<file path="src/rtl/ibm1620_mem_cycle_timer_if.sv">
`default_nettype none
// ============================================================================
// Module   : ibm1620_mem_cycle_timer_if
// Purpose  : CPU-side request/response bundle of the core-memory cycle timer.
// Revision : 1.0 - initial release
// ============================================================================
interface ibm1620_mem_cycle_timer_if #(
    parameter int DATA_W = 12
);
    logic              cycle_req;
    logic              cycle_wr;
    logic [DATA_W-1:0] wr_data;
    logic              cycle_ack;
    logic              busy;
    logic [DATA_W-1:0] rd_data;
    logic              rd_valid;
    logic              cycle_done;

    modport master (
        output cycle_req, cycle_wr, wr_data,
        input  cycle_ack, busy, rd_data, rd_valid, cycle_done
    );

    modport slave (
        input  cycle_req, cycle_wr, wr_data,
        output cycle_ack, busy, rd_data, rd_valid, cycle_done
    );
endinterface
`default_nettype wire

</file>
<file path="src/rtl/ibm1620_mem_cycle_timer.sv">
`default_nettype none
// ============================================================================
// Module   : ibm1620_mem_cycle_timer
// Purpose  : Decodes the 5-trigger clock ring into phases A..J and sequences
//            one core-memory read/regenerate or write cycle per revolution.
// Revision : 1.0 - initial release
// ============================================================================
module ibm1620_mem_cycle_timer #(
    parameter int DATA_W = 12
) (
    input  logic                   clk,
    input  logic                   rst,
    input  logic [4:0]             ring,
    input  logic [DATA_W-1:0]      sense_in,
    ibm1620_mem_cycle_timer_if.slave bus,
    output logic [3:0]             phase,
    output logic                   mar_load,
    output logic                   read_drive,
    output logic                   sense_strobe,
    output logic                   write_drive,
    output logic [DATA_W-1:0]      inhibit,
    output logic                   ring_err
);

    localparam logic [1:0] c_ST_IDLE   = 2'd0;
    localparam logic [1:0] c_ST_ACTIVE = 2'd1;
    localparam logic [1:0] c_ST_FAULT  = 2'd2;

    localparam logic [3:0] c_PH_A = 4'd0;
    localparam logic [3:0] c_PH_B = 4'd1;
    localparam logic [3:0] c_PH_D = 4'd3;
    localparam logic [3:0] c_PH_E = 4'd4;
    localparam logic [3:0] c_PH_F = 4'd5;
    localparam logic [3:0] c_PH_H = 4'd7;
    localparam logic [3:0] c_PH_J = 4'd9;

    localparam logic [4:0] c_RING_J = 5'b10000;

    logic [4:0]        r_ring;
    logic [3:0]        r_phase;
    logic [1:0]        r_state;
    logic [1:0]        w_state_nxt;

    logic [3:0]        w_dec;
    logic [3:0]        w_succ;
    logic [3:0]        w_ph;
    logic              w_legal;
    logic              w_event;
    logic              w_fault;
    logic              w_tick;
    logic              w_into_a;

    logic              w_ack_nxt;
    logic              w_done_nxt;
    logic              w_capture;
    logic              w_accept;
    logic              w_active;
    logic              w_mar_nxt;
    logic              w_read_nxt;
    logic              w_sense_nxt;
    logic              w_write_nxt;
    logic [DATA_W-1:0] w_word;
    logic [DATA_W-1:0] w_inhibit_nxt;

    logic              r_wr;
    logic [DATA_W-1:0] r_wdata;
    logic [DATA_W-1:0] r_rd_data;
    logic              r_ack;
    logic              r_done;
    logic              r_rd_valid;
    logic              r_busy;
    logic              r_mar;
    logic              r_read;
    logic              r_sense;
    logic              r_write;
    logic [DATA_W-1:0] r_inhibit;
    logic              r_ring_err;

    always_comb begin
        w_dec   = r_phase;
        w_legal = 1'b1;
        case (r_ring)
            5'b00000: w_dec = 4'd0;
            5'b00001: w_dec = 4'd1;
            5'b00011: w_dec = 4'd2;
            5'b00111: w_dec = 4'd3;
            5'b01111: w_dec = 4'd4;
            5'b11111: w_dec = 4'd5;
            5'b11110: w_dec = 4'd6;
            5'b11100: w_dec = 4'd7;
            5'b11000: w_dec = 4'd8;
            5'b10000: w_dec = 4'd9;
            default:  w_legal = 1'b0;
        endcase
    end

    assign w_succ   = (r_phase == c_PH_J) ? c_PH_A : r_phase + 4'd1;
    assign w_event  = w_legal && (w_dec != r_phase);
    assign w_fault  = !w_legal || (w_event && (w_dec != w_succ));
    assign w_tick   = w_event && !w_fault;
    assign w_into_a = w_tick && (w_dec == c_PH_A);
    assign w_ph     = w_tick ? w_dec : r_phase;

    // Reset parks the ring register on J so a stale code cannot look like a step.
    always_ff @(posedge clk) begin
        if (rst) begin
            r_ring  <= c_RING_J;
            r_phase <= c_PH_J;
        end else begin
            r_ring <= ring;
            if (w_tick && (r_state != c_ST_FAULT)) begin
                r_phase <= w_dec;
            end
        end
    end

    always_ff @(posedge clk) begin
        if (rst) begin
            r_state <= c_ST_IDLE;
        end else begin
            r_state <= w_state_nxt;
        end
    end

    always_comb begin
        w_state_nxt = r_state;
        w_ack_nxt   = 1'b0;
        w_done_nxt  = 1'b0;
        w_capture   = 1'b0;
        w_accept    = 1'b0;
        case (r_state)
            c_ST_IDLE: begin
                if (w_fault) begin
                    w_state_nxt = c_ST_FAULT;
                end else if (w_into_a && bus.cycle_req) begin
                    w_state_nxt = c_ST_ACTIVE;
                    w_ack_nxt   = 1'b1;
                    w_accept    = 1'b1;
                end
            end
            c_ST_ACTIVE: begin
                if (w_fault) begin
                    w_state_nxt = c_ST_FAULT;
                end else if (w_into_a) begin
                    w_done_nxt = 1'b1;
                    if (bus.cycle_req) begin
                        w_ack_nxt = 1'b1;
                        w_accept  = 1'b1;
                    end else begin
                        w_state_nxt = c_ST_IDLE;
                    end
                end else if (w_tick && (w_dec == c_PH_E)) begin
                    w_capture = 1'b1;
                end
            end
            c_ST_FAULT: begin
                w_state_nxt = c_ST_FAULT;
            end
            default: begin
                w_state_nxt = c_ST_IDLE;
            end
        endcase
    end

    // Drives follow the phase the ring is entering, qualified by the next state.
    assign w_active      = (w_state_nxt == c_ST_ACTIVE);
    assign w_mar_nxt     = w_active && (w_ph == c_PH_A);
    assign w_read_nxt    = w_active && (w_ph >= c_PH_B) && (w_ph <= c_PH_D);
    assign w_sense_nxt   = w_active && (w_ph == c_PH_D);
    assign w_write_nxt   = w_active && (w_ph >= c_PH_F) && (w_ph <= c_PH_H);
    assign w_word        = r_wr ? r_wdata : r_rd_data;
    assign w_inhibit_nxt = w_write_nxt ? ~w_word : '0;

    always_ff @(posedge clk) begin
        if (rst) begin
            r_wr       <= 1'b0;
            r_wdata    <= '0;
            r_rd_data  <= '0;
            r_ack      <= 1'b0;
            r_done     <= 1'b0;
            r_rd_valid <= 1'b0;
            r_busy     <= 1'b0;
            r_mar      <= 1'b0;
            r_read     <= 1'b0;
            r_sense    <= 1'b0;
            r_write    <= 1'b0;
            r_inhibit  <= '0;
            r_ring_err <= 1'b0;
        end else begin
            if (w_accept) begin
                r_wr <= bus.cycle_wr;
                if (bus.cycle_wr) begin
                    r_wdata <= bus.wr_data;
                end
            end
            if (w_capture) begin
                r_rd_data <= sense_in;
            end
            r_ack      <= w_ack_nxt;
            r_done     <= w_done_nxt;
            r_rd_valid <= w_capture;
            r_busy     <= w_active;
            r_mar      <= w_mar_nxt;
            r_read     <= w_read_nxt;
            r_sense    <= w_sense_nxt;
            r_write    <= w_write_nxt;
            r_inhibit  <= w_inhibit_nxt;
            r_ring_err <= r_ring_err | (w_state_nxt == c_ST_FAULT);
        end
    end

    assign bus.cycle_ack  = r_ack;
    assign bus.cycle_done = r_done;
    assign bus.busy       = r_busy;
    assign bus.rd_data    = r_rd_data;
    assign bus.rd_valid   = r_rd_valid;
    assign phase          = r_phase;
    assign mar_load       = r_mar;
    assign read_drive     = r_read;
    assign sense_strobe   = r_sense;
    assign write_drive    = r_write;
    assign inhibit        = r_inhibit;
    assign ring_err       = r_ring_err;

endmodule
`default_nettype wire

</file>
<file path="src/flat_wrapper.sv">
// flat-port wrapper written by rule: the top's interface ports become plain ports
module ibm1620_mem_cycle_timer_flat 
#(
    parameter int DATA_W = 12
)
  (clk, rst, ring, sense_in, phase, mar_load, read_drive, sense_strobe, write_drive, inhibit, ring_err, bus_cycle_req, bus_cycle_wr, bus_wr_data, bus_cycle_ack, bus_busy, bus_rd_data, bus_rd_valid, bus_cycle_done);
  ibm1620_mem_cycle_timer_if #(.DATA_W(DATA_W)) bus_i ();
  input  logic clk;
  input  logic rst;
  input  logic [4:0] ring;
  input  logic [DATA_W-1:0] sense_in;
  output logic [3:0] phase;
  output logic mar_load;
  output logic read_drive;
  output logic sense_strobe;
  output logic write_drive;
  output logic [DATA_W-1:0] inhibit;
  output logic ring_err;
  input wire logic [$bits(bus_i.cycle_req)-1:0] bus_cycle_req;
  input wire logic [$bits(bus_i.cycle_wr)-1:0] bus_cycle_wr;
  input wire logic [$bits(bus_i.wr_data)-1:0] bus_wr_data;
  output wire logic [$bits(bus_i.cycle_ack)-1:0] bus_cycle_ack;
  output wire logic [$bits(bus_i.busy)-1:0] bus_busy;
  output wire logic [$bits(bus_i.rd_data)-1:0] bus_rd_data;
  output wire logic [$bits(bus_i.rd_valid)-1:0] bus_rd_valid;
  output wire logic [$bits(bus_i.cycle_done)-1:0] bus_cycle_done;
  assign bus_i.cycle_req = bus_cycle_req;
  assign bus_i.cycle_wr = bus_cycle_wr;
  assign bus_i.wr_data = bus_wr_data;
  assign bus_cycle_ack = bus_i.cycle_ack;
  assign bus_busy = bus_i.busy;
  assign bus_rd_data = bus_i.rd_data;
  assign bus_rd_valid = bus_i.rd_valid;
  assign bus_cycle_done = bus_i.cycle_done;
  ibm1620_mem_cycle_timer #(.DATA_W(DATA_W)) u_core (.clk(clk), .rst(rst), .ring(ring), .sense_in(sense_in), .bus(bus_i), .phase(phase), .mar_load(mar_load), .read_drive(read_drive), .sense_strobe(sense_strobe), .write_drive(write_drive), .inhibit(inhibit), .ring_err(ring_err));
endmodule
</file>
<file path="config.mk">
export PLATFORM = ihp-sg13g2
export DESIGN_NAME = ibm1620_mem_cycle_timer_flat
export DESIGN_NICKNAME = d
export VERILOG_FILES = /design/src/rtl/ibm1620_mem_cycle_timer_if.sv /design/src/rtl/ibm1620_mem_cycle_timer.sv /design/src/flat_wrapper.sv
export SDC_FILE = /design/constraint.sdc
export NUM_CORES = 1
export LEC_CHECK = 0
export ABC_AREA = 1
export BUFFER_PORTS_ARGS = -buffer_cell sg13g2_buf_4
export CORE_ASPECT_RATIO = 1.2
export CORE_MARGIN = 24
export CORE_UTILIZATION = 32
export DETAILED_ROUTE_END_ITERATION = 8
export GPL_TIMING_DRIVEN = 0
export MAX_ROUTING_LAYER = Metal4
export PLACE_DENSITY = 0.59
export SLEW_MARGIN = 20
export SYNTH_ARGS = -nofsm -noshare
export SYNTH_HDL_FRONTEND = slang
export SYNTH_SLANG_ARGS = --single-unit
</file>
<file path="constraint.sdc">
create_clock -name clk -period 3.94 [get_ports clk]
set_clock_uncertainty 0.1 [all_clocks]
set_input_delay 0.788 -clock clk [delete_from_list [all_inputs] [get_ports clk]]
set_output_delay 0.788 -clock clk [all_outputs]
set_load 0.05 [all_outputs]
</file>
==> results of run 1 <==
## where the power goes
group	total, W	internal, W	switching (W)
Combinational	0.000151	0.0000610	0.0000901
Clock	0.000202	0.0000844	0.000118
Sequential	0.000790	0.000779	0.0000109
Total	0.00114	0.000924	0.000219
## layout by cell type (no fill, tap or decap), types with 6 or more instances in the layout
cell | netlist | layout
nor2_1 | 16 | 16
a21oi_1 | 31 | 31
dfrbpq_1 | 56 | 56
nand3_1 | 17 | 17
buf_4 | 1 | 79
nor2_2 | 7 | 7
o21ai_1 | 49 | 49
buf_1 | 11 | 24
nand2_1 | 42 | 42
nor3_2 | 10 | 10
inv_1 | 44 | 44
nand2_2 | 8 | 8
tiehi | 1 | 56
nor3_1 | 8 | 8
nor2b_1 | 6 | 6
## final timing paths
| path | from | end | slack, ps | depth (start not counted) |
|---|---|---|---|---|
| setup / recovery | u_core.r_ring[4] | u_core.sense_strobe | 1690 | 17 |
| hold / removal | u_core.r_wdata[6] | u_core.r_wdata[6] | 200 | 2 |
| setup reg to reg | u_core.r_ring[4] | u_core.sense_strobe | 1690 | 17 |
| hold reg to reg | u_core.r_wdata[6] | u_core.r_wdata[6] | 200 | 2 |
## through the flow
stage,instance area (um2),instances
floorplan,5445,379
global placement,6447,448
detailed placement,6541,461
CTS,6672,470
global route,6672,470
finish,6672,470
## cells in the mapped netlist, drive strengths merged
| cell | count |
|---|---|
| a21oi | 33 |
| buf | 14 |
| dfrbpq | 56 |
| inv | 47 |
| nand2 | 50 |
| nand2b | 2 |
| nand3 | 17 |
| nand3b | 1 |
| nor2 | 23 |
| nor2b | 9 |
| nor3 | 18 |
| nor4 | 1 |
| o21ai | 49 |
| tiehi | 1 |
| xnor2 | 2 |
| xor2 | 1 |
## flip-flops by register name, indices dropped and copies added (netlist names)
signal                 count
u_core.r_ring              5
u_core.r_wr                1
u_core.mar_load            1
u_core.ring_err            1
u_core.phase               4
u_core.sense_strobe        1
u_core.bus.busy            1
u_core.bus.rd_valid        1
u_core.r_wdata            12
u_core.write_drive         1
u_core.read_drive          1
u_core.bus.cycle_done      1
u_core.inhibit            12
u_core.bus.cycle_ack       1
u_core.r_state             1
u_core.bus.rd_data        12
## layer usage
| layer | vias to the layer above | global-route usage | wire [um] |
|---|---|---|---|
| Metal5 | - | - | 0 |
| Metal4 | 0 | 0 | 332 |
| Metal3 | 34 | 0.08083 | 4847 |
| Metal2 | 975 | 0.1294 | 5916 |
| Metal1 | 1336 | - | - |
## worst max-delay path: cells and delay by family, from the launching register on
family                 cells  cell delay (ps)
AND/OR/NAND/NOR           11             1060
buffers and inverters      5              640
flip-flops                 1              240
XOR/XNOR                   1               90
## area by class of cell
cell class	instances	area [um2]	share of cell area
flip-flops and latches	56	2743	0.4112
multi-input cells	206	1907	0.2858
repair buffers	82	1096	0.1643
tie cells	56	406.4	0.06092
inverters	47	261.3	0.03916
clock buffers	9	130.6	0.01958
plain buffers	14	127.0	0.01904
## logic make-up (layout without fill, tap and decap cells)
group,Yosys count,after routing,synth area share
buf+inv,61,152,0.07695
compound gates,82,82,0.1496
other cells,1,56,0.001438
simple gates,121,121,0.2197
xor+xnor,3,3,0.008630
flops,56,56,0.5437
==> impl_metrics.csv, run 1 <==
group,metric,value,unit
synth,syn_area,5046,um2
detailed_routing,drt_iter0_drc,130,
setup_path,critPathKind,"register to register",
sta,fin_crit,2246,ps
synth,yosysTopAreaCell,"dfrbpq_1",
sta,tns,0,ps
sta,final_max_slew_viol_count,0,
sta,setup_violations,0,
floorplanning,tap_cells,0,
clocking,cts-hold-fix-buffers,0,
detailed_routing,routed_wl,11.10,mm
detailed_routing,routedWlPerCell,23.61,um
synth,synth-seq-area-share,0.5437,
grt,grt-ovfl-total,0,
floorplanning,dieArea,30180,um2
floorplanning,die_y,185.6,um
floorplanning,top_level_ports,70,
grt,grt.total_usage,0.07106,
synth,synth-seq-cells,56,
setup_path,cp-start-kind,"register",
setup_path,worstPathMaxFanout,8,
setup_path,max_stage_delay,240,ps
clocking,clockRootBuffer,"buf_4",
place,preCtsSetupSlack,1695,ps
setup_path,crit_path_cell_trace,"inv_2 > nor2_1 > nand2_1 > inv_1 > nor2_1 > nor2_2 > xnor2_1 > nor2_2 > nand2_2 > buf_1 > nor2b_2 > nand2_1 > nor2b_1 > nor2b_2 > buf_8 > buf_1 > nor3_1",
final_layout,nNetsFinal,505,
outcome,status,"finished clean",
final_layout,finalCoreUtilization,0.4414,
final_layout,areaGrowthSynthToFinish,32.22,%
place,portBuffers,69,
sta,worstMarginPinSlew,230.5,ps
sta,relSlewSlack,0.9081,
clocking,cts_buffers,9,
run,drv_cap,0,
sta,min_period_over_period,0.5700,
synth,syn-instance-count,324,
pwr,vdd_drop_max,2086,uV
sta,timing.fmax,445.3,MHz
place,place.gp.congestion,0.6325,
clocking,cts.htree.levels,3,
final_layout,drive_gt1_frac,0.2426,
grt,grt_max_degree,9,
synth,synth_area_leaders,"dfrbpq_1 54%, o21ai_1 8.8%, nand2_1 6.0%",
floorplanning,rows,35,
worst_hold_path,worstHoldPathType,"register to register",
sta,setup_slack,1694,ps
clocking,cts.clk_slew.worst_paths,50,ps
sta,finalHoldViolCount,0,
pwr,powerDensity,171.4,nW/um2
floorplanning,core_region_area,15110,um2
final_layout,antennaDiodeCount,0,
clocking,clkLatencyLatePin,240,ps
detailed_routing,drt_first_pass_iters,4,
clocking,cts_tree,"done",
sta,rsz0062_at_grt,"false",
synth,synth.distinct_cells,25,
floorplanning,initial_core_util,0.3339,
setup_path,crit_required,3960,ps
clocking,clock_path_buffers,2,
pwr,p_leak,551.8,nW
detailed_routing,vias_per_cell,4.989,
detailed_routing,drc,0,
sta,drv_fanout,0,
setup_path,cp_slowest_cell,"dfrbpq_1",
synth,yosysWarnings,1,
detailed_routing,vias,2345,
setup_path,crit_arrival,2260,ps
clocking,clock-sinks,56,
sta,whs,196.0,ps
grt,antenna_found_initial,0,
synth,syn_area_per_cell,15.57,um2
floorplanning,die_x,162.6,um
setup_path,end_kind,"register",
clocking,post_cts_resized,0,
place,hpwl,9.388,mm
final_layout,n_fill_cell,968,
detailed_routing,ant_nets,0,
grt,grt_pass1_vias,2540,
pwr,power,0.001143,W
grt,grt_pass1_wl,16.62,mm
clocking,cts_setup_buffers,0,
synth,synth.top_cell.area_share,0.5437,
No activity file was read; power rests on OpenSTA's default activity.
==> inputs of run 2 (changes only) <==
==> constraint.sdc (replaced) <==
create_clock -name clk -period 2.2 [get_ports clk]
set_clock_uncertainty 0.1 [all_clocks]
set_input_delay 0.44 -clock clk [delete_from_list [all_inputs] [get_ports clk]]
set_output_delay 0.44 -clock clk [all_outputs]
set_load 0.05 [all_outputs]
==> impl_metrics.csv, run 2 (synthesized netlist as in run 1, its figures left out) <==
group,metric,value,unit
outcome,status,"finished clean",
place,place.gp.congestion,0.6325,
floorplanning,die_x,162.6,um
setup_path,reg2reg_depth,17,
floorplanning,rows,35,
clocking,clock_path_buffers,2,
clocking,cts-hold-fix-buffers,0,
sta,finalHoldViolCount,0,
grt,grt_pass1_vias,2540,
pwr,vdd_drop_max,3753,uV
floorplanning,initial_core_util,0.3339,
run,drv_cap,0,
sta,min_period_over_period,0.9109,
setup_path,rr_endpoint,"u_core.r_wdata[10]",
setup_path,critPathMostFrequentCell,"buf_2",
clocking,cts_tree,"done",
setup_path,cp_slowest_cell,"dfrbpq_2",
setup_path,r2r_start,"u_core.r_ring[4]",
grt,grt-ovfl-total,0,
final_layout,fin_area,6760,um2
worst_hold_path,worstHoldStart,"u_core.r_wdata[11]",
final_layout,n_fill_cell,962,
setup_path,reg2reg_slack,200,ps
pwr,powerDensity,304.2,nW/um2
place,place_inst,461,
pwr,power,0.002056,W
setup_path,crit_required,2220,ps
final_layout,antennaDiodeCount,0,
sta,setup_violations,0,
sta,drv_fanout,0,
sta,worstMarginPinSlew,231.3,ps
final_layout,fin_cells,479,
clocking,clkLatencyLatePin,240,ps
grt,grt.total_usage,0.07106,
place,place_area,6541,um2
pwr,p_leak,548.4,nW
floorplanning,top_level_ports,70,
clocking,clockRootBuffer,"buf_4",
detailed_routing,routedWlPerCell,23.48,um
worst_hold_path,worstHoldPathType,"register to register",
place,portBuffers,69,
setup_path,crit_path_cell_trace,"inv_2 > nor2_1 > nand2_1 > inv_1 > nor2_1 > nor2_2 > xnor2_1 > nor2_2 > nand2_2 > buf_2 > nor2b_2 > nand3_1 > buf_2 > buf_2 > buf_2 > o21ai_1 > a21oi_1",
setup_path,critPathKind,"register to register",
sta,whs,194.6,ps
clocking,clock-sinks,56,
setup_path,worstPathMaxFanout,8,
final_layout,finalCoreUtilization,0.4473,
final_layout,nNetsFinal,514,
setup_path,max_stage_delay,220,ps
detailed_routing,vias_per_cell,5.019,
worst_hold_path,hold_path_end,"u_core.r_wdata[11]",
clocking,cts_buffers,9,
final_layout,final_cell_mix,"80 x buf_4, 56 x tiehi, 52 x dfrbpq_1",
clocking,cts.htree.levels,3,
detailed_routing,drt_first_pass_iters,5,
sta,relSlewSlack,0.9078,
setup_path,crit_arrival,2020,ps
detailed_routing,vias,2404,
worst_hold_path,holdPathStages,2,
detailed_routing,drc,0,
final_layout,areaGrowthSynthToFinish,33.98,%
sta,timing.fmax,499.0,MHz
clocking,cts.clk_slew.worst_paths,50,ps
grt,grt_max_degree,9,
place,hpwl,9.388,mm
grt,antenna_found_initial,0,
floorplanning,tap_cells,0,
setup_path,end_kind,"register",
sta,fin_crit,2004,ps
final_layout,layout_commonest_cell,"buf_4",
sta,final_max_slew_viol_count,0,
floorplanning,core_region_area,15110,um2
final_layout,drive_gt1_frac,0.2589,
detailed_routing,ant_nets,0,
detailed_routing,drt_iter0_drc,113,
setup_path,cp-start-kind,"register",
detailed_routing,routed_wl,11.25,mm
floorplanning,die_y,185.6,um
floorplanning,dieArea,30180,um2
grt,grt_pass1_wl,16.62,mm
## run 2: worst max path at each step
stage / start / endpoint / slack, ps / depth (start not counted)
after floorplan: u_core.phase[2] / u_core.inhibit[3] / 400 / 10
after global placement: u_core.r_ring[3] / u_core.r_wdata[6] / 230 / 14
after detailed placement: u_core.r_ring[3] / u_core.sense_strobe / -40 / 16
after CTS: u_core.r_ring[3] / u_core.sense_strobe / 30 / 16
after global routing: u_core.r_ring[4] / u_core.sense_strobe / -0.4 / 17
final: u_core.r_ring[4] / u_core.r_wdata[10] / 200 / 17
## run 2: stage by stage
stage,worst slack (ps),TNS [ps]
floorplan,395.5,0
global placement,227.0,0
detailed placement,-44.91,-298.0
CTS,26.88,0
global route,-0.3839,-0.3839
finish,195.9,0
## run 2: worst max-delay path, delay by kind of cell (launching register included)
kind | cells | cell delay, ps
AND/OR/NAND/NOR | 8 | 700
AO/OA/AOI/OAI | 2 | 170
XOR/XNOR | 1 | 90
flip-flops | 1 | 220
buffers and inverters | 6 | 600
## run 2: cell type report
cell class | count | area, um2 | area share
timing repair buffer | 91 | 1176 | 0.1739
clock buffer | 9 | 130.6 | 0.01932
multi-input combinational | 206 | 1907 | 0.2821
sequential | 56 | 2751 | 0.4069
tie | 56 | 406.4 | 0.06012
buffer | 14 | 128.8 | 0.01906
inverter | 47 | 261.3 | 0.03865
## run 2: where the power goes
| part | internal, W | total, W | switching [W] |
|---|---|---|---|
| combinational | 0.000114 | 0.000277 | 0.000163 |
| sequential | 0.00140 | 0.00142 | 0.0000197 |
| clock | 0.000151 | 0.000363 | 0.000212 |
| total | 0.00166 | 0.00206 | 0.000394 |
## run 2: timing repair
| action | CTS | global route |
|---|---|---|
| resized for setup | 3 | 8 |
| pin swaps | 0 | 3 |
| setup buffers | 0 | 9 |
| setup endpoints to repair | 9 | 33 |
## run 2: layer usage
layer | wire length (um) | track usage
Metal5 | 0 | -
Metal4 | 205 | 0
Metal3 | 4873 | 0.08083
Metal2 | 6169 | 0.1294
==> inputs of run 3 (changes only) <==
--- a/config.mk
+++ b/config.mk
@@ -7,13 +7,15 @@
 export LEC_CHECK = 0
 export ABC_AREA = 1
 export BUFFER_PORTS_ARGS = -buffer_cell sg13g2_buf_4
+export CELL_PAD_IN_SITES_DETAIL_PLACEMENT = 1
+export CELL_PAD_IN_SITES_GLOBAL_PLACEMENT = 1
 export CORE_ASPECT_RATIO = 1.2
 export CORE_MARGIN = 24
 export CORE_UTILIZATION = 32
 export DETAILED_ROUTE_END_ITERATION = 8
 export GPL_TIMING_DRIVEN = 0
 export MAX_ROUTING_LAYER = Metal4
-export PLACE_DENSITY = 0.59
+export PLACE_DENSITY = 0.71
 export SLEW_MARGIN = 20
 export SYNTH_ARGS = -nofsm -noshare
 export SYNTH_HDL_FRONTEND = slang
==> impl_metrics.csv, run 3 (synthesized netlist as in run 1, its figures left out) <==
group,metric,value,unit
detailed_routing,drt_first_pass_iters,4,
sta,finalHoldViolCount,0,
detailed_routing,routedWlPerCell,24.94,um
pwr,p_leak,507.0,nW
clocking,cts-hold-fix-buffers,0,
setup_path,crit_required,2200,ps
setup_path,cp-start-kind,"register",
sta,drv_fanout,0,
clocking,cts.clk_slew.worst_paths,60,ps
clocking,cts_tree,"done",
setup_path,max_stage_delay,230,ps
sta,whs,193.6,ps
final_layout,fin_cells,488,
place,portBuffers,69,
grt,grt_max_degree,9,
worst_hold_path,worstHoldPathType,"register to register",
setup_path,end_kind,"register",
floorplanning,die_y,185.6,um
clocking,clockRootBuffer,"buf_4",
clocking,clock-sinks,56,
final_layout,drive_gt1_frac,0.2561,
setup_path,crit_arrival,2060,ps
run,drv_cap,0,
clocking,clock_path_buffers,2,
floorplanning,dieArea,30180,um2
detailed_routing,routed_wl,12.17,mm
pwr,p_seq_frac,0.679,
pwr,switching_power,0.0004152,W
place,hpwl,10.05,mm
pwr,powerDensity,305.3,nW/um2
setup_path,cp_slowest_cell,"dfrbpq_2",
pwr,power,0.002088,W
floorplanning,rows,35,
floorplanning,tap_cells,0,
setup_path,reg2reg_slack,140,ps
floorplanning,core_region_area,15110,um2
detailed_routing,vias_per_cell,5.123,
grt,antenna_found_initial,0,
outcome,status,"finished clean",
clocking,cts.htree.levels,3,
pwr,pwr-share-comb,0.144,
sta,relSlewSlack,0.9056,
sta,fin_crit,2059,ps
setup_path,crit_path_cell_trace,"nand2_2 > nor2_2 > nor2_2 > nand2_2 > nand3_1 > nand2_1 > nand2_1 > a21oi_2 > nand2_2 > buf_4 > nand2_1 > nand2_1 > nand2_1 > nand3_1 > buf_4 > buf_4 > nor3_2",
setup_path,critPathMostFrequentCell,"nand2_1",
setup_path,critPathBufInv,3,
floorplanning,initial_core_util,0.3339,
detailed_routing,drt_iter0_drc,144,
setup_path,path_depth,17,
detailed_routing,ant_nets,0,
clocking,cts_buffers,9,
pwr,vdd_drop_max,2959,uV
floorplanning,die_x,162.6,um
final_layout,nNetsFinal,523,
clocking,clkLatencyLatePin,240,ps
detailed_routing,vias,2500,
place,place_inst,461,
sta,timing.fmax,485.6,MHz
setup_path,path_delay_family,"simple AND/OR/NAND/NOR gates",
setup_path,reg2reg_depth,17,
grt,grt-ovfl-total,0,
setup_path,worstPathMaxFanout,8,
grt,grt_pass1_vias,2676,
pwr,internal_power,0.001672,W
sta,min_period_over_period,0.9360,
detailed_routing,drc,0,
sta,worstMarginPinSlew,236.7,ps
final_layout,layout_commonest_cell,"buf_4",
place,place.gp.congestion,0.6300,
final_layout,antennaDiodeCount,0,
setup_path,critPathKind,"register to register",
floorplanning,top_level_ports,70,
pwr,clkPwrFrac,0.177,
final_layout,final_cell_mix,"82 x buf_4, 56 x tiehi, 51 x dfrbpq_1",
final_layout,areaGrowthSynthToFinish,35.53,%
pwr,netSwitchingFraction,0.1989,
sta,final_max_slew_viol_count,0,
sta,setup_violations,0,
grt,grt_pass1_wl,18.15,mm
grt,grt.total_usage,0.07675,
worst_hold_path,holdPathStages,2,
==> run 3: cell count changes in the layout (fill, tap and decap cells not counted) <==
cell and delta:
buf_1 +9, buf_2 -2, buf_4 +2, dfrbpq_1 -1, dfrbpq_2 +1
==> run 3: layer usage <==
layer,wire length (um),global-route usage
Metal4,459,0
Metal2,6653,0.1455
Metal3,5057,0.08293
Metal5,0,-
==> run 3: layout make-up <==
class	count	area (um2)
Multi-Input combinational cell	206	1907
Buffer	14	134.3
Inverter	47	261.3
Clock buffer	9	130.6
Timing Repair Buffer	100	1246
Tie cell	56	406.4
Fill cell	1080	8275
Sequential cell	56	2752
==> run 3: stage by stage <==
stage,setup WS (ps),instance area (um2),TNS (ps),util
after floorplan,395.5,5445,0,-
after global placement,222.0,6447,0,0.4265
after detailed placement,-97.82,6541,-867.8,0.4328
after CTS,9.144,6677,0,0.4418
after global routing,-32.04,6838,-114.3,0.4525
final,140.7,6838,0,0.4525
==> run 3: worst reg2reg max path: stages, from the launching register on <==
cell and delay, ps:
dfrbpq_2 230, nand2_2 80, nor2_2 100, nor2_2 80, nand2_2 50, nand3_1 100
nand2_1 80, nand2_1 70, a21oi_2 120, nand2_2 80, buf_4 110, nand2_1 50
nand2_1 100, nand2_1 70, nand3_1 170, buf_4 130, buf_4 110, nor3_2 100
==> run 3: final timing paths <==
path                      start                 end
max            u_core.r_ring[3]   u_core.inhibit[6]
min reg2reg  u_core.r_wdata[10]  u_core.r_wdata[10]
min          u_core.r_wdata[10]  u_core.r_wdata[10]
max reg2reg    u_core.r_ring[3]   u_core.inhibit[6]
==> run 3: power groups by stage <==
stage	Clock, W	Sequential (W)	Combinational [W]
global route	0.000420	0.00142	0.000339
floorplan	0	0.00145	0.000158
finish	0.000369	0.00142	0.000301
global placement	0	0.00144	0.000266
detailed placement	0	0.00144	0.000277
CTS	0.000389	0.00141	0.000279
==> run 3: what timing repair did <==
action / CTS / global route
endpoints found under the setup margin: 17 / 32
pin swaps: 1 / 4
gates resized for setup: 3 / 11
setup buffers: 0 / 18
